`src/rtl/spi_norm_master.sv`:
```
// rtl/spi_norm_master.sv - SPI mode-0 master byte engine with load_data/busy handshake
//
// Purpose: shifts one 8-bit word out on mosi (MSB first) while shifting miso in,
// SCK = clk / (2*DIV_FREQ_BY), idle low, data launched on falling and sampled on rising SCK.
//
// Ports:
//   clk            system clock, all logic on the rising edge
//   rst            asynchronous active-high reset, aborts any transfer
//   data[7:0]      word to transmit, sampled on the load edge
//   load_data      start request, acted on only in IDLE
//   miso           serial input
//   mosi           serial output
//   cs             chip select, active low
//   sck            serial clock
//   busy           transfer in progress (includes load_data combinationally)
//   received_data  last completed received word
module spi_norm_master #(
  parameter int DIV_FREQ_BY = 3
) (
  input  logic       clk,
  input  logic       rst,
  input  logic [7:0] data,
  input  logic       load_data,
  input  logic       miso,
  output logic       mosi,
  output logic       cs,
  output logic       sck,
  output logic       busy,
  output logic [7:0] received_data
);

  localparam int CW = (DIV_FREQ_BY > 1) ? $clog2(DIV_FREQ_BY) : 1;
  localparam logic [CW-1:0] DIV_LAST = CW'(DIV_FREQ_BY - 1);

  typedef enum logic [1:0] {
    IDLE  = 2'd0,
    SHIFT = 2'd1,
    HOLD  = 2'd2
  } state_t;

  state_t          state;
  state_t          state_next;
  logic [CW-1:0]   div_cnt;
  logic [3:0]      half_idx;
  logic [7:0]      tx_sr;
  logic [7:0]      rx_sr;
  logic            half_end;

  // Last clk cycle of the current SCK half-period.
  assign half_end = (div_cnt == DIV_LAST);

  // A registered requester must see busy in the same cycle it raises load_data.
  assign busy = !rst && ((state != IDLE) || load_data);

  always_ff @(posedge clk or posedge rst) begin
    if (rst) begin
      state <= IDLE;
    end else begin
      state <= state_next;
    end
  end

  always_comb begin
    state_next = state;
    case (state)
      IDLE:    if (load_data) state_next = SHIFT;
      SHIFT:   if (half_end && (half_idx == 4'd15)) state_next = HOLD;
      HOLD:    if (half_end) state_next = IDLE;
      default: state_next = IDLE;
    endcase
  end

  always_ff @(posedge clk or posedge rst) begin
    if (rst) begin
      cs            <= 1'b1;
      sck           <= 1'b0;
      mosi          <= 1'b0;
      received_data <= 8'h00;
      tx_sr         <= 8'h00;
      rx_sr         <= 8'h00;
      div_cnt       <= '0;
      half_idx      <= 4'd0;
    end else begin
      case (state)
        IDLE: begin
          if (load_data) begin
            tx_sr    <= data;
            rx_sr    <= 8'h00;
            cs       <= 1'b0;
            mosi     <= data[7];
            sck      <= 1'b0;
            div_cnt  <= '0;
            half_idx <= 4'd0;
          end
        end
        SHIFT: begin
          if (half_end) begin
            div_cnt <= '0;
            if (half_idx == 4'd15) begin
              sck <= 1'b0;
            end else begin
              half_idx <= half_idx + 4'd1;
              // Leaving an even half means SCK rises: sample. Leaving an odd half: SCK falls, launch next bit.
              if (!half_idx[0]) begin
                sck   <= 1'b1;
                rx_sr <= {rx_sr[6:0], miso};
              end else begin
                sck   <= 1'b0;
                mosi  <= tx_sr[6];
                tx_sr <= {tx_sr[6:0], 1'b0};
              end
            end
          end else begin
            div_cnt <= div_cnt + 1'b1;
          end
        end
        HOLD: begin
          if (half_end) begin
            div_cnt       <= '0;
            cs            <= 1'b1;
            mosi          <= 1'b0;
            received_data <= rx_sr;
          end else begin
            div_cnt <= div_cnt + 1'b1;
          end
        end
        default: begin
          cs   <= 1'b1;
          sck  <= 1'b0;
          mosi <= 1'b0;
        end
      endcase
    end
  end

endmodule

```
`config.mk`:
```
export PLATFORM = ihp-sg13g2
export DESIGN_NAME = spi_norm_master
export DESIGN_NICKNAME = d
export VERILOG_FILES = /design/src/rtl/spi_norm_master.sv
export SDC_FILE = /design/constraint.sdc
export NUM_CORES = 1
export LEC_CHECK = 0
export BUFFER_PORTS_ARGS = -buffer_cell sg13g2_buf_2
export CORE_MARGIN = 25
export CORE_UTILIZATION = 56
export DETAILED_ROUTE_END_ITERATION = 16
export GPL_ROUTABILITY_DRIVEN = 0
export PLACE_DENSITY = 0.77
export SLEW_MARGIN = 20
export SYNTH_ARGS = -nofsm -noshare
export SYNTH_HDL_FRONTEND = slang
export SYNTH_SLANG_ARGS = --single-unit
export TNS_END_PERCENT = 1
```
`constraint.sdc`:
```
create_clock -name clk -period 1.3 [get_ports clk]
set_clock_uncertainty 0.15 [all_clocks]
set_input_delay 0.195 -clock clk [delete_from_list [all_inputs] [get_ports clk]]
set_output_delay 0.195 -clock clk [all_outputs]
set_load 0.03 [all_outputs]
```
`ihp-sg13g2_excerpts/config.mk`:
```
# From ihp-sg13g2/config.mk (excerpt)
# The design's config.mk overrides what is set with ?=.
export DONT_USE_CELLS += \
sg13g2_lgcp_1 \
sg13g2_sighold \
sg13g2_slgcp_1 \
sg13g2_dfrbp_2
export IO_PLACER_V ?= Metal2
export IO_PLACER_H ?= Metal3
export MIN_ROUTING_LAYER    ?= Metal2
export MAX_ROUTING_LAYER    ?= Metal5
```
`ihp-sg13g2_excerpts/tech.lef`:
```
# From ihp-sg13g2/lef/sg13g2_tech.lef (excerpt)
LAYER Metal2
  TYPE ROUTING ;
  DIRECTION VERTICAL ;
  PITCH 0.48 ;
  WIDTH 0.20 ;
END Metal2
LAYER Metal3
  TYPE ROUTING ;
  DIRECTION HORIZONTAL ;
  PITCH 0.42 ;
  WIDTH 0.20 ;
END Metal3
LAYER Metal4
  TYPE ROUTING ;
  DIRECTION VERTICAL ;
  PITCH 0.48 ;
  WIDTH 0.20 ;
END Metal4
LAYER Metal5
  TYPE ROUTING ;
  DIRECTION HORIZONTAL ;
  PITCH 0.42 ;
  WIDTH 0.20 ;
END Metal5
# From ihp-sg13g2/lef/sg13g2_stdcell.lef (excerpt)
SITE CoreSite
  CLASS CORE ;
  SIZE 0.48 BY 3.78 ;
END CoreSite
```
`ihp-sg13g2_excerpts/setRC.tcl`:
```
# From ihp-sg13g2/setRC.tcl (excerpt)
# Resistance in kohm and capacitance in pF, per um of wire. Final timing uses extracted values instead.
set_layer_rc -layer Metal2 -resistance 2.53519E-03 -capacitance 1.69121E-04
set_layer_rc -layer Metal3 -resistance 1.54329E-03 -capacitance 1.82832E-04
set_layer_rc -layer Metal4 -resistance 6.31424E-04 -capacitance 1.66454E-04
set_layer_rc -layer Metal5 -resistance 6.84051E-04 -capacitance 8.57431E-05
set_wire_rc -signal -resistance 2.07259E-03 -capacitance 1.73072E-04
set_wire_rc -clock -resistance 2.48603E-03 -capacitance 1.44812E-04
```
`ihp-sg13g2_excerpts/cells.lib`:
```
/* An excerpt, not the whole library; the values are those that the flow read. It holds, for a
   selection of cell families, the type with the most total area after synthesis of the first run.
   Some cells of the worst setup path after synthesis of the first run are included. Some of that
   path's arcs have their delay table, with only the index points near the path's slews and loads.
   Where several tables fit an arc's edges, the slowest sets its delay; tables that set no delay on
   this path are left out. Other cells, attributes and tables are omitted. */
/* ihp-sg13g2/lib/sg13g2_stdcell_typ_1p20V_25C.lib */
library (sg13g2_stdcell_typ_1p20V_25C) {
  delay_model : table_lookup;
  capacitive_load_unit (1,pf);
  leakage_power_unit : "1pW";
  time_unit : "1ns";
  voltage_unit : "1V";
  nom_temperature : 25;
  nom_voltage : 1.2;
  operating_conditions (sg13g2_stdcell_typ_1p20V_25C) {
    process : 1;
    temperature : 25;
    voltage : 1.2;
  }
  lu_table_template (TIMING_DELAY_7x7ds1) {
    variable_1 : input_net_transition;
    variable_2 : total_output_net_capacitance;
  }
  cell (sg13g2_a21oi_2) {
    area : 14.5152;
    pin (Y) {
      direction : "output";
      function : "!((A1*A2)+B1)";
      max_capacitance : 0.6;
      timing () {
        related_pin : "A2";
        timing_sense : negative_unate;
        timing_type : combinational;
        cell_rise (TIMING_DELAY_7x7ds1) {
          index_1 ("0.0966, 0.174");
          index_2 ("0.001, 0.0468");
          values ( \
            "0.0785486, 0.218856", \
            "0.0945351, 0.246691" \
          );
        }
      }
    }
    pin (A1) {
      direction : "input";
      capacitance : 0.00581304;
    }
    pin (A2) {
      direction : "input";
      capacitance : 0.00608028;
    }
    pin (B1) {
      direction : "input";
      capacitance : 0.00564011;
    }
  }
  cell (sg13g2_and2_1) {
    area : 9.072;
    cell_leakage_power : 137.61;
    pin (X) {
      direction : "output";
      function : "(A*B)";
      max_capacitance : 0.3;
    }
    pin (A) {
      direction : "input";
      capacitance : 0.00254256;
    }
    pin (B) {
      direction : "input";
      capacitance : 0.00253612;
    }
  }
  cell (sg13g2_dfrbpq_1) {
    area : 48.9888;
    cell_leakage_power : 510.516;
    pin (Q) {
      direction : "output";
      function : "IQ";
      max_capacitance : 0.3;
      timing () {
        related_pin : "CLK";
        timing_sense : non_unate;
        timing_type : rising_edge;
        cell_rise (TIMING_DELAY_7x7ds1) {
          index_1 ("0.0186, 0.0966");
          index_2 ("0.001, 0.0234, 0.039");
          values ( \
            "0.156312, 0.221556, 0.264872", \
            "0.193883, 0.259702, 0.303134" \
          );
        }
      }
    }
    pin (CLK) {
      direction : "input";
      capacitance : 0.00276968;
    }
    pin (D) {
      direction : "input";
      capacitance : 0.00141962;
    }
    pin (RESET_B) {
      direction : "input";
      capacitance : 0.00508666;
    }
    ff (IQ,IQN) {
      clear : "RESET_B'";
      clocked_on : "CLK";
      next_state : "D";
    }
  }
  cell (sg13g2_mux2_1) {
    area : 18.144;
    cell_leakage_power : 246.339;
    pin (X) {
      direction : "output";
      function : "(!S*A0)+(S*A1)";
      max_capacitance : 0.3;
      timing () {
        related_pin : "S";
        timing_sense : negative_unate;
        timing_type : combinational;
        when : "(A0 * !A1)";
        cell_fall (TIMING_DELAY_7x7ds1) {
          index_1 ("0.0966, 0.174, 0.3294");
          index_2 ("0.001, 0.0234, 0.039");
          values ( \
            "0.171992, 0.237997, 0.274246", \
            "0.193266, 0.259153, 0.295551", \
            "0.223782, 0.289763, 0.326061" \
          );
        }
      }
    }
    pin (A0) {
      direction : "input";
      capacitance : 0.00278055;
    }
    pin (A1) {
      direction : "input";
      capacitance : 0.00288461;
    }
    pin (S) {
      direction : "input";
      capacitance : 0.00505031;
    }
  }
  cell (sg13g2_nand2b_1) {
    area : 9.072;
    cell_leakage_power : 128.618;
    pin (Y) {
      direction : "output";
      function : "!(!A_N*B)";
      max_capacitance : 0.3;
    }
    pin (A_N) {
      direction : "input";
      capacitance : 0.00224218;
    }
    pin (B) {
      direction : "input";
      capacitance : 0.00302537;
    }
  }
  cell (sg13g2_nand4_1) {
    area : 10.8864;
    pin (Y) {
      direction : "output";
      function : "!(A*B*C*D)";
      max_capacitance : 0.3;
      timing () {
        related_pin : "C";
        timing_sense : negative_unate;
        timing_type : combinational;
        cell_fall (TIMING_DELAY_7x7ds1) {
          index_1 ("0.0186, 0.0966, 0.174");
          index_2 ("0.001, 0.0234");
          values ( \
            "0.0791897, 0.257114", \
            "0.10484, 0.287102", \
            "0.122763, 0.31317" \
          );
        }
      }
    }
    pin (A) {
      direction : "input";
      capacitance : 0.00287103;
    }
    pin (B) {
      direction : "input";
      capacitance : 0.00301034;
    }
    pin (C) {
      direction : "input";
      capacitance : 0.00302907;
    }
    pin (D) {
      direction : "input";
      capacitance : 0.00299934;
    }
  }
  cell (sg13g2_nor2b_2) {
    area : 12.7008;
    pin (Y) {
      direction : "output";
      function : "!(A+!B_N)";
      max_capacitance : 0.6;
      timing () {
        related_pin : "B_N";
        timing_sense : positive_unate;
        timing_type : combinational;
        cell_rise (TIMING_DELAY_7x7ds1) {
          index_1 ("0.0186, 0.0966");
          index_2 ("0.001, 0.0468, 0.078");
          values ( \
            "0.0785573, 0.213982, 0.30378", \
            "0.116584, 0.252127, 0.34221" \
          );
        }
      }
    }
    pin (A) {
      direction : "input";
      capacitance : 0.00567165;
    }
    pin (B_N) {
      direction : "input";
      capacitance : 0.00268047;
    }
  }
  cell (sg13g2_o21ai_1) {
    area : 9.072;
    cell_leakage_power : 126.64;
    pin (Y) {
      direction : "output";
      function : "!((A1+A2)*B1)";
      max_capacitance : 0.3;
    }
    pin (A1) {
      direction : "input";
      capacitance : 0.00337155;
    }
    pin (A2) {
      direction : "input";
      capacitance : 0.0033406;
    }
    pin (B1) {
      direction : "input";
      capacitance : 0.00320963;
    }
  }
}
```
**Word-level counts from Yosys, hierarchy flattened**

Index checks and enable logic that the tools add are counted.

- Bits in registers: 34
- Output and inout port bits: 12
- Logic and storage cells: 76

- Reductions and logical operators: 18
- Add/subtract/negate cells: 2
- Bitwise operators: 2
- Mux-type cells: 34
- Eq/ne operators: 11

Operator list:

| operator | count |
|---|---|
| two-way mux 8 bit | 4 |
| two-way mux 7 bit | 4 |
| one-hot mux 8 bit (2 select lines) | 1 |
| AND reduction 5 bit | 3 |
| inequality test 2 bit (second input constant) | 7 |
| one-hot mux 7 bit (2 select lines) | 1 |
| two-way mux 4 bit | 3 |
| two-way mux 1 bit | 10 |
| two-way mux 2 bit | 5 |
| one-hot mux 1 bit (3 select lines) | 3 |
| AND reduction 3 bit | 3 |
| one-hot mux 4 bit (2 select lines) | 1 |
| one-hot mux 2 bit (3 select lines) | 1 |
| nonzero test 2 bit | 3 |
| adder 4 x 1 -> 4 bit (second input constant) | 1 |
| equality test 2 bit (second input constant) | 2 |
| equality test 4 bit (second input constant) | 1 |
| one-hot mux 2 bit (2 select lines) | 1 |
| AND reduction 2 bit | 2 |
| AND reduction 4 bit | 1 |
| adder 2 x 1 -> 2 bit (second input constant) | 1 |
| equality test 2 x 1 -> 1 bit (second input constant) | 1 |
| logical AND 1 bit | 2 |
| zero test 2 bit | 1 |
| other kinds (4) | 5 |

**Depth between registers and ports, before layout**

Gate-level depths: netlist of the first run.

- Depth in word-level cells: 4
- Gate-level depth with buffers: 5
- Mapped depth without buffers: 4

**Least setup slack after synthesis of the first run**

OpenSTA, ideal clock, no wires.

- Kind: reg2reg
- Start: reg div_cnt[1]
- End: reg tx_sr[1]
- Setup time: 0.122 ns
- Clock period less this slack: 1.198 ns
- Arrival time: 0.927 ns
- Slack: 0.102 ns
- Stages on the path, launching flop included: 5
- Path buffers: 0
- Path through: dfrbpq_1 -> nor2b_2 -> nand4_1 -> a21oi_2 -> mux2_1

- Word-level cells in the longest chain between the ends: 3

Ends and longest elaborated chain:

| what | line | text |
|---|---|---|
| from (decl) | 43 | `logic [CW-1:0] div_cnt;` |
| from (signal assigned) | 114 | `div_cnt <= div_cnt + 1'b1;` |
| from (signal assigned) | 124 | `div_cnt <= div_cnt + 1'b1;` |
| equality test 2 bit | 50 | `assign half_end = (div_cnt == DIV_LAST);` |
| inequality test 2 bit (no source line) | - |  |
| AND reduction 5 bit (no source line) | - |  |
| to (signal assigned) | 87 | `tx_sr <= data;` |
| to (signal assigned) | 110 | `tx_sr <= {tx_sr[6:0], 1'b0};` |
| to (decl) | 45 | `logic [7:0] tx_sr;` |

No other way between the ends.
A chain may end at the register's enable or synchronous reset.

**Final worst setup path of the first run**

- Start: reg div_cnt[1]
- End: reg mosi

- Word-level cells in the longest chain between the ends: 3
- Elaborated cells on any way between the ends: 4

Ends and longest elaborated chain:

| what | line | text |
|---|---|---|
| equality test 2 bit (*) | 50 |  |
| inequality test 2 bit (no source line) | - |  |
| AND reduction 5 bit (no source line) (*) | - |  |
| to (signal assigned) | 90 | `mosi <= data[7];` |
| to (signal assigned) | 109 | `mosi <= tx_sr[6];` |
| to (decl) | 25 | `output logic mosi,` |

Every way passes the cells marked *; elsewhere a longest branch is shown, timed or not.

**The excerpt's cells in the synthesized netlist of the first run**

Instances and area:

| library cell | count | area (µm²) |
|---|---|---|
| dfrbpq_1 | 34 | 1665.6 |
| mux2_1 | 27 | 489.9 |
| o21ai_1 | 12 | 108.9 |
| and2_1 | 9 | 81.6 |
| nand2b_1 | 7 | 63.5 |
| nand4_1 | 3 | 32.7 |
| a21oi_2 | 1 | 14.5 |
| nor2b_2 | 1 | 12.7 |
| types not in the excerpt (15) | 50 | 442.7 |
| all cells | 144 | 2912.1 |

**Worst setup path after synthesis of the first run, arc by arc**

OpenSTA, ideal clock, no wires.

- Kind: reg2reg
- Clock arrival at the launching flip-flop: 0.0000 ns

Arcs:

| library cell | pins | transitions | slew at the input (ns) | fanout | load capacitance (pF) | cell delay (ns) | output arrival (ns) |
|---|---|---|---|---|---|---|---|
| dfrbpq_1 | CLK to Q | rise to rise | 0.0000 | 5 | 0.0152 | 0.1886 | 0.1886 |
| nor2b_2 | B_N to Y | rise to rise | 0.0716 | 9 | 0.0297 | 0.1892 | 0.3779 |
| nand4_1 | C to Y | rise to fall | 0.1416 | 1 | 0.0060 | 0.1569 | 0.5348 |
| a21oi_2 | A2 to Y | fall to rise | 0.1111 | 8 | 0.0376 | 0.1956 | 0.7304 |
| mux2_1 | S to X | rise to fall | 0.1825 | 1 | 0.0014 | 0.1962 | 0.9265 |

- Arrival time: 0.9265 ns
- Required time: 1.0282 ns
- Slack: 0.1017 ns

==> flow_metrics.env, run 1 <==
export IMPL_overflow=0
export IMPL_fin_nets=202
export IMPL_cellPowerDensity_nw_per_um2=944
export IMPL_drtIter0Drc=80
export IMPL_start_util=0.598
export IMPL_r2r_cells=5
export IMPL_period_minus_slack_ps=1250
export IMPL_holdPathStages=3
export IMPL_ys_ff_latch=34
export IMPL_reg2reg_slack_ps=50
export IMPL_min_path_type="in -> reg"
export IMPL_clk_path_buf_depth=2
export IMPL_cts_sinks=34
export IMPL_vias=1167
export IMPL_drive_gt1_frac=0.211
export IMPL_r2r_end="mosi$_DFFE_PP0P_"
export IMPL_syn2layout_area_growth_pct=17.4
export IMPL_rsz0062_at_grt="no"
export IMPL_drt_metal2_wl_mm=2.85
export IMPL_cap_violations=0
export IMPL_grt_first_pass_wirelength_mm=7.87
export IMPL_cts_setup_buffers=0
export IMPL_cts_buffers=9
export IMPL_grt_util_all_layers=0.0496
export IMPL_cts_root_buf="buf_4"
export IMPL_fin_crit_sh=0.959
export IMPL_drv_fanout=0
export IMPL_grt_max_degree=9
export IMPL_insertion_delay_ps=220
export IMPL_synth_cell_types=23
export IMPL_relSlewSlack=0.912
export IMPL_critPathArrivalTime_ps=1180
export IMPL_hold_start="load_data"
export IMPL_grt_pass1_vias=1233
export IMPL_via_per_inst=6.02
export IMPL_end_kind="flop"
export IMPL_wirelength_mm=4.98
export IMPL_post_place_cells=178
export IMPL_core_um2=4870
export IMPL_num_rows=18
export IMPL_post_drt_wl_per_cell_um=25.6
export IMPL_fp_dieW_um=122
export IMPL_postSynthAreaPerCell_um2=20.2
export IMPL_wl_metal4_um=114
export IMPL_hpwl_mm=3.85
export IMPL_syn_inst=144
export IMPL_path_class="reg -> reg"
export IMPL_yosys_warnings=1
export IMPL_syn_nets=156
export IMPL_path_max_fanout=8
export IMPL_htreeDepth=3
export IMPL_start_kind="flop"
export IMPL_cp_required_ps=1230
export IMPL_setup_viol=0
export IMPL_hold_end="tx_sr[0]$_DFFE_PP0P_"
export IMPL_die_h_um=122
export IMPL_whs_ps=51.6
export IMPL_first_pass_iters=5
export IMPL_ant_nets=0
export IMPL_hold_viol=0
export IMPL_p_leak_nw=113
export IMPL_antenna_found_initial=0
export IMPL_fin_util=0.703
export IMPL_setup_tns_final_ps=0
export IMPL_ir_drop_mv=7.15
export IMPL_worst_pin_slew_ps=221
export IMPL_drc=0
export IMPL_synth_area_um2=2910
export IMPL_nWellTaps=0
export IMPL_fmax_mhz=802
export IMPL_wl_metal3_mm=2.01
export IMPL_cts_tree="built"
export IMPL_die_area_um2=14900
export IMPL_instances_no_fill=194
export IMPL_io_pins=24
export IMPL_status="finished, final reports clean"
export IMPL_synth_seq_area_share=0.572
export IMPL_slew_viol_final=0
export IMPL_clkTransAtPathRegs_ps=40
export IMPL_antennaDiodeCount=0
export IMPL_io_buffers=23
export IMPL_power_mw=3.23
export IMPL_r2r_start="div_cnt[1]$_DFFE_PP0P_"
[metal layers]
metal | global-route usage | part of all wire
Metal5 | 0 | 0
Metal3 | 0.0773 | 0.40
Metal4 | 0 | 0.023
Metal2 | 0.127 | 0.57
[cell usage in the layout (no fill, tap or decap)]
cell type and n:
buf_8 3, or2_1 1, nor2b_2 1, a21oi_2 1, nand2_1 7, o21ai_1 12, nand4_1 3, nand3_1 3
nand2_2 2, nand2b_1 7, nor2b_1 4, nand3b_1 2, dfrbpq_1 34, dlygate4sd3_1 1, a21o_1 3, nor3_2 1
buf_2 24, a221oi_1 1, and2_1 9, nor3_1 3, mux2_1 27, nor2_1 7, a21oi_1 5, buf_1 12
inv_1 12, buf_4 9
[worst max-delay path by stage]
stage,from,end
floorplan,div_cnt[1]$_DFFE_PP0P_,tx_sr[1]$_DFFE_PP0P_
finish,div_cnt[1]$_DFFE_PP0P_,mosi$_DFFE_PP0P_
detailed placement,state[0]$_DFFE_PP0P_,rx_sr[0]$_DFFE_PP0P_
global route,div_cnt[1]$_DFFE_PP0P_,tx_sr[3]$_DFFE_PP0P_
CTS,state[1]$_DFFE_PP0P_,busy
global placement,div_cnt[1]$_DFFE_PP0P_,received_data[1]$_DFFE_PP0P_
[layout make-up]
cell class	count	area [um^2]
multi-input cells	99	1170
repair buffers	40	392
clock buffers	9	131
fillers	220	1450
inverters	6	32.7
flip-flops and latches	34	1670
clock inverters	6	32.7
[power breakdown]
| group | switching [mW] | total (mW) | internal, mW |
|---|---|---|---|
| Combinational | 0.329 | 0.717 | 0.388 |
| Clock | 0.246 | 0.513 | 0.267 |
| Sequential | 0.147 | 2.00 | 1.85 |
| Total | 0.722 | 3.23 | 2.51 |
[stage by stage]
step	setup slack, ps	instance area [um^2]
after CTS	55.5	3410
after detailed placement	87.2	3230
after floorplan	102	2910
final	52.7	3420
after global routing	1.66	3420
after global placement	136	3230
[cell families after synthesis]
| logic type | after synthesis | synth area share |
|---|---|---|
| DFF | 34 | 0.572 |
| AOI/OAI and AO/OA | 22 | 0.0760 |
| buffers and inverters | 11 | 0.0299 |
| and+or+nand+nor | 50 | 0.154 |
| muxes | 27 | 0.168 |
[cells in the mapped netlist]
cell | instances | area (um^2)
nand4_1 | 3 | 32.7
nor2b_1 | 4 | 36.3
or2_1 | 1 | 9.07
and2_1 | 9 | 81.6
a221oi_1 | 1 | 14.5
inv_1 | 6 | 32.7
dfrbpq_1 | 34 | 1670
a21oi_2 | 1 | 14.5
buf_8 | 1 | 23.6
nor2_1 | 7 | 50.8
nand2b_1 | 7 | 63.5
nand3_1 | 3 | 27.2
nor3_1 | 4 | 36.3
nand3b_1 | 2 | 25.4
nand2_2 | 2 | 21.8
o21ai_1 | 12 | 109
a21o_1 | 3 | 38.1
buf_1 | 3 | 21.8
a21oi_1 | 5 | 45.4
mux2_1 | 27 | 490
nand2_1 | 7 | 50.8
nor2b_2 | 1 | 12.7
buf_2 | 1 | 9.07
[worst max-delay path: stages, from the launching register on]
cell and delay [ps]:
dfrbpq_1 220, nor2b_2 110, buf_1 160, o21ai_1 180
nand3_1 140, a221oi_1 150
[sequential cells by signal, summed over array words and instances, names as in the netlist]
name           flops
cs                 1
div_cnt            2
half_idx           4
mosi               1
received_data      8
rx_sr              8
sck                1
state              2
tx_sr              7
[what timing repair did]
item | CTS | global route
hold endpoints to repair | 1 | 0
resized for setup | 0 | 1
endpoints found under the setup margin | 0 | 4
hold buffers | 1 | 0
Power figures use the tool's default switching activity.
==> inputs of run 2 (changes only) <==
==> constraint.sdc (replaced) <==
create_clock -name clk -period 1.32 [get_ports clk]
set_clock_uncertainty 0.15 [all_clocks]
set_input_delay 0.198 -clock clk [delete_from_list [all_inputs] [get_ports clk]]
set_output_delay 0.198 -clock clk [all_outputs]
set_load 0.03 [all_outputs]
==> run 2 against run 1 <==
Against the previous run: cell area shrank 0.21%; hold slack lost 1.8 ps; combinational power shrank 2%; critical path depth is the same; die area is the same; clock power shrank 2%; global-route usage is the same; count of clock-buffer cells in the layout is the same; register-to-register slack gained 20 ps; fmax is essentially flat; critical endpoint unchanged.
==> flow_metrics.env, run 2 (same netlist as run 1, synthesis figures left out) <==
export IMPL_status="finished, final reports clean"
export IMPL_grt_first_pass_wirelength_mm=7.87
export IMPL_insertion_delay_ps=220
export IMPL_design_area_um2=3410
export IMPL_grt_util_all_layers=0.0496
export IMPL_slew_viol_final=0
export IMPL_setup_tns_final_ps=0
export IMPL_core_um2=4870
export IMPL_num_rows=18
export IMPL_drv_fanout=0
export IMPL_antenna_found_initial=0
export IMPL_via_per_inst=6.01
export IMPL_hold_viol=0
export IMPL_die_area_um2=14900
export IMPL_hold_end="tx_sr[0]$_DFFE_PP0P_"
export IMPL_globalRoutemetal2Util=0.127
export IMPL_cellPowerDensity_nw_per_um2=932
export IMPL_final_cell_mix="dfrbpq_1 (34), mux2_1 (27), buf_2 (24)"
export IMPL_fp_dieW_um=122
export IMPL_relSlewSlack=0.913
export IMPL_post_place_cells=178
export IMPL_die_h_um=122
export IMPL_cts_root_buf="buf_4"
export IMPL_fin_ws_ps=74.0
export IMPL_grt_pass1_vias=1233
export IMPL_use_metal4=0
export IMPL_min_path_type="in -> reg"
export IMPL_antennaDiodeCount=0
export IMPL_hold_start="load_data"
export IMPL_nWellTaps=0
export IMPL_cp_top_family="compound AO/OA/AOI/OAI gates"
export IMPL_syn2layout_area_growth_pct=17.2
export IMPL_drtIter0Drc=78
export IMPL_holdPathStages=3
export IMPL_setup_viol=0
export IMPL_fin_crit_sh=0.944
export IMPL_path_buf_inv=1
export IMPL_io_pins=24
export IMPL_place_area_um2=3230
export IMPL_io_buffers=23
export IMPL_fin_nets=202
export IMPL_path_max_fanout=8
export IMPL_max_stage_delay_ps=220
export IMPL_fill_cells=220
export IMPL_htreeDepth=3
export IMPL_r2r_cells=5
export IMPL_ant_nets=0
export IMPL_top_usage_layer="Metal2"
export IMPL_wirelength_mm=4.92
export IMPL_critPathArrivalTime_ps=1180
export IMPL_end_kind="flop"
export IMPL_grt_max_degree=9
export IMPL_metal3_usage=0.0773
export IMPL_period_minus_slack_ps=1250
export IMPL_cp_required_ps=1250
export IMPL_pre_cts_ws_ps=107
export IMPL_hpwl_mm=3.85
export IMPL_instances_no_fill=194
export IMPL_clkTransAtPathRegs_ps=40
export IMPL_first_pass_iters=5
export IMPL_rsz0062_at_grt="no"
export IMPL_ir_drop_mv=7.01
export IMPL_cts_sinks=34
export IMPL_reg2reg_slack_ps=70
export IMPL_start_kind="flop"
export IMPL_fmax_mhz=803
export IMPL_final_common_cell="dfrbpq_1"
export IMPL_r2r_end="mosi$_DFFE_PP0P_"
export IMPL_cts_buffers=9
export IMPL_cap_violations=0
export IMPL_worst_pin_slew_ps=219
export IMPL_cts_tree="built"
export IMPL_largestRegisters="received_data (8), rx_sr (8), tx_sr (7)"
export IMPL_clk_path_buf_depth=2
export IMPL_p_leak_nw=114
export IMPL_post_drt_wl_per_cell_um=25.4
export IMPL_drc=0
export IMPL_path_cells="nor2b_2 > buf_1 > o21ai_1 > nand3_1 > a221oi_1"
export IMPL_whs_ps=49.8
export IMPL_cpMaxStageDelayCell="dfrbpq_1"
export IMPL_path_class="reg -> reg"
export IMPL_r2r_start="div_cnt[1]$_DFFE_PP0P_"
export IMPL_overflow=0
export IMPL_vias=1165
export IMPL_drive_gt1_frac=0.206
export IMPL_start_util=0.598
run 2: cell types whose count changed in the layout (fill, tap and decap cells not counted):
cell / before / now
nor3_2: 1 / 0
nor3_1: 3 / 4
run 2: repair_timing:
item | in CTS | in global routing
hold endpoints to repair | 1 | 0
hold buffers | 1 | 0
setup buffers | 0 | 0
resized for setup | 0 | 0
run 2: report_power, final:
part	switching, mW	internal, mW	total [mW]
combinational	0.323	0.382	0.706
sequential	0.145	1.82	1.97
clock	0.242	0.263	0.505
run 2: metal layers:
metal	wire length [um]	vias to the layer above
Metal5	0	-
Metal4	42	0
Metal3	2020	17
Metal2	2850	521
Metal1	-	627
run 2: through the flow:
stage                util  total power [mW]
CTS                 0.701              3.20
detailed placement  0.664              2.68
global route        0.701              3.32
finish              0.701              3.18
floorplan               -              2.50
global placement    0.664              2.64
run 2: layout make-up:
type / instances / area (um^2) / share of cell area
timing repair buffer: 40 / 392 / 0.115
sequential: 34 / 1670 / 0.488
multi-input combinational: 99 / 1160 / 0.340
inverter: 6 / 32.7 / 0.00957
clock inverter: 6 / 32.7 / 0.00957
clock buffer: 9 / 131 / 0.0383
run 2: worst max-delay path by stage:
stage / slack [ps] / from / depth (start not counted) / to
2_1_floorplan: 120 / div_cnt[1]$_DFFE_PP0P_ / 4 / tx_sr[1]$_DFFE_PP0P_
3_3_place_gp: 160 / div_cnt[1]$_DFFE_PP0P_ / 4 / received_data[1]$_DFFE_PP0P_
3_5_place_dp: 110 / state[0]$_DFFE_PP0P_ / 4 / rx_sr[0]$_DFFE_PP0P_
4_1_cts: 70 / state[1]$_DFFE_PP0P_ / 4 / busy
5_1_grt: 2 / state[1]$_DFFE_PP0P_ / 4 / busy
6_report: 70 / div_cnt[1]$_DFFE_PP0P_ / 5 / mosi$_DFFE_PP0P_
run 2: worst reg2reg max path: stages, from the launching register on:
cell,delay [ps]
dfrbpq_1,220
nor2b_2,110
buf_1,160
o21ai_1,190
nand3_1,130
a221oi_1,150
==> inputs of run 3 (changes only) <==
--- a/config.mk
+++ b/config.mk
@@ -11,6 +11,7 @@
 export DETAILED_ROUTE_END_ITERATION = 16
 export GPL_ROUTABILITY_DRIVEN = 0
 export PLACE_DENSITY = 0.77
+export RECOVER_POWER = 25
 export SLEW_MARGIN = 20
 export SYNTH_ARGS = -nofsm -noshare
 export SYNTH_HDL_FRONTEND = slang
==> run 3 against run 2 <==
Against the previous run: via count down 0.26%; flip-flop and latch count unchanged; non-clock buffer count stayed put; highest routed layer unchanged; clock power about the same; hold slack got worse by 0.94 ps; sequential share of layout area increased by 0.50 points; count of clock-buffer cells in the layout unchanged; final cell count did not move; first-iteration DRC count is 10% higher; largest cell class unchanged; cell area down 1.0%.
==> flow_metrics.env, run 3 (same netlist as run 1, synthesis figures left out) <==
export IMPL_status="finished, final reports clean"
export IMPL_drtIter0Drc=86
export IMPL_cts_tree="built"
export IMPL_clkTransAtPathRegs_ps=40
export IMPL_critPathArrivalTime_ps=1170
export IMPL_clk_path_buf_depth=2
export IMPL_insertion_delay_ps=220
export IMPL_syn2layout_area_growth_pct=16.0
export IMPL_cts_buffers=9
export IMPL_hpwl_mm=3.85
export IMPL_cts_resized_gates=0
export IMPL_ant_nets=0
export IMPL_cts_root_buf="buf_4"
export IMPL_cp_required_ps=1250
export IMPL_end_kind="flop"
export IMPL_vias=1162
export IMPL_p_int_mw=2.46
export IMPL_slew_viol_final=0
export IMPL_grt_max_degree=9
export IMPL_hold_viol=0
export IMPL_drive_gt1_frac=0.191
export IMPL_power_frac_comb=0.221
export IMPL_grt_first_pass_wirelength_mm=7.87
export IMPL_grt_util_all_layers=0.0496
export IMPL_io_buffers=23
export IMPL_path_cells="nor2b_2 > buf_1 > o21ai_1 > nand3_1 > a221oi_1"
export IMPL_rsz0062_at_grt="no"
export IMPL_first_pass_iters=5
export IMPL_drc=0
export IMPL_num_rows=18
export IMPL_final_cell_mix="dfrbpq_1 (34), mux2_1 (27), buf_2 (23), buf_1 (15)"
export IMPL_nWellTaps=0
export IMPL_cpMaxStageDelayCell="dfrbpq_1"
export IMPL_die_area_um2=14900
export IMPL_power_mw=3.17
export IMPL_largestRegisters="received_data (8), rx_sr (8), tx_sr (7)"
export IMPL_die_h_um=122
export IMPL_design_area_um2=3380
export IMPL_cap_violations=0
export IMPL_htreeDepth=3
export IMPL_relSlewSlack=0.898
export IMPL_power_share_sequential=0.620
export IMPL_drv_fanout=0
export IMPL_ir_drop_mv=6.67
export IMPL_core_um2=4870
export IMPL_cts_sinks=34
export IMPL_antennaDiodeCount=0
export IMPL_start_util=0.598
export IMPL_min_path_type="in -> reg"
export IMPL_fin_crit_sh=0.939
export IMPL_hold_buffers=1
export IMPL_grt_pass1_vias=1233
export IMPL_overflow=0
export IMPL_start_kind="flop"
export IMPL_p_leak_nw=115
export IMPL_fin_nets=202
export IMPL_switching_share=0.223
export IMPL_cellPowerDensity_nw_per_um2=939
export IMPL_post_drt_wl_per_cell_um=25.4
export IMPL_io_pins=24
export IMPL_cp_top_family="compound AO/OA/AOI/OAI gates"
export IMPL_pwr_share_clk=0.159
export IMPL_fmax_mhz=807
export IMPL_period_minus_slack_ps=1240
export IMPL_setup_viol=0
export IMPL_setup_tns_final_ps=0
export IMPL_path_max_fanout=8
export IMPL_fp_dieW_um=122
export IMPL_p_sw_mw=0.708
export IMPL_fill_cells=224
export IMPL_antenna_found_initial=0
export IMPL_cts_setup_buffers=0
export IMPL_path_buf_inv=1
export IMPL_path_class="reg -> reg"
export IMPL_place_area_um2=3230
export IMPL_worst_pin_slew_ps=256
export IMPL_via_per_inst=5.99
export IMPL_final_common_cell="dfrbpq_1"
export IMPL_wirelength_mm=4.93
export IMPL_max_stage_delay_ps=220
-- run 3: changes by cell type in the layout (fill, tap and decap cells not counted) --
cell	change
buf_1	+3
buf_8	-2
buf_2	-1
-- run 3: final timing paths --
check,from,endpoint,slack [ps],cells after the start
setup / recovery,div_cnt[1]$_DFFE_PP0P_,mosi$_DFFE_PP0P_,80,5
hold reg to reg,cs$_DFFE_PP1P_,cs$_DFFE_PP1P_,130,2
min in group asynchronous,rst,tx_sr[1]$_DFFE_PP0P_,190,2
max in group asynchronous,rst,div_cnt[1]$_DFFE_PP0P_,330,4
setup reg to reg,div_cnt[1]$_DFFE_PP0P_,mosi$_DFFE_PP0P_,80,5
hold / removal,load_data,tx_sr[0]$_DFFE_PP0P_,50,3
-- run 3: final cells by class --
type / instances / area [um^2] / area share
inverters: 6 / 32.7 / 0.00967
clock buffers: 9 / 131 / 0.0387
repair buffers: 40 / 357 / 0.106
flip-flops and latches: 34 / 1670 / 0.493
clock inverters: 6 / 32.7 / 0.00967
multi-input cells: 99 / 1160 / 0.343
-- run 3: worst min-delay path: stages --
cell     delay [ps]
buf_2            80
nand3_1          50
o21ai_1          50
-- run 3: power groups by stage --
stage | logic, mW | clock network, mW | registers [mW]
global placement | 0.665 | 0 | 1.97
floorplan | 0.552 | 0 | 1.95
detailed placement | 0.697 | 0 | 1.98
CTS | 0.706 | 0.518 | 1.97
global route | 0.768 | 0.551 | 2.00
finish | 0.700 | 0.505 | 1.97
-- run 3: metrics by stage --
stage | worst slack [ps] | cells | utilization | hold WS, ps
after global routing | 2.47 | 194 | 0.694 | 52.9
after detailed placement | 107 | 178 | 0.664 | 129
after floorplan | 122 | 144 | - | 111
final | 81.0 | 194 | 0.694 | 48.9
after global placement | 156 | 178 | 0.664 | 127
after CTS | 72.5 | 194 | 0.701 | 42.1
-- run 3: routing by layer --
| metal | global-route usage | wire [um] | share of wire |
|---|---|---|---|
| Metal2 | 0.127 | 2830 | 0.57 |
| Metal3 | 0.0773 | 2040 | 0.41 |
| Metal5 | 0 | 0 | 0 |
| Metal4 | 0 | 57 | 0.012 |
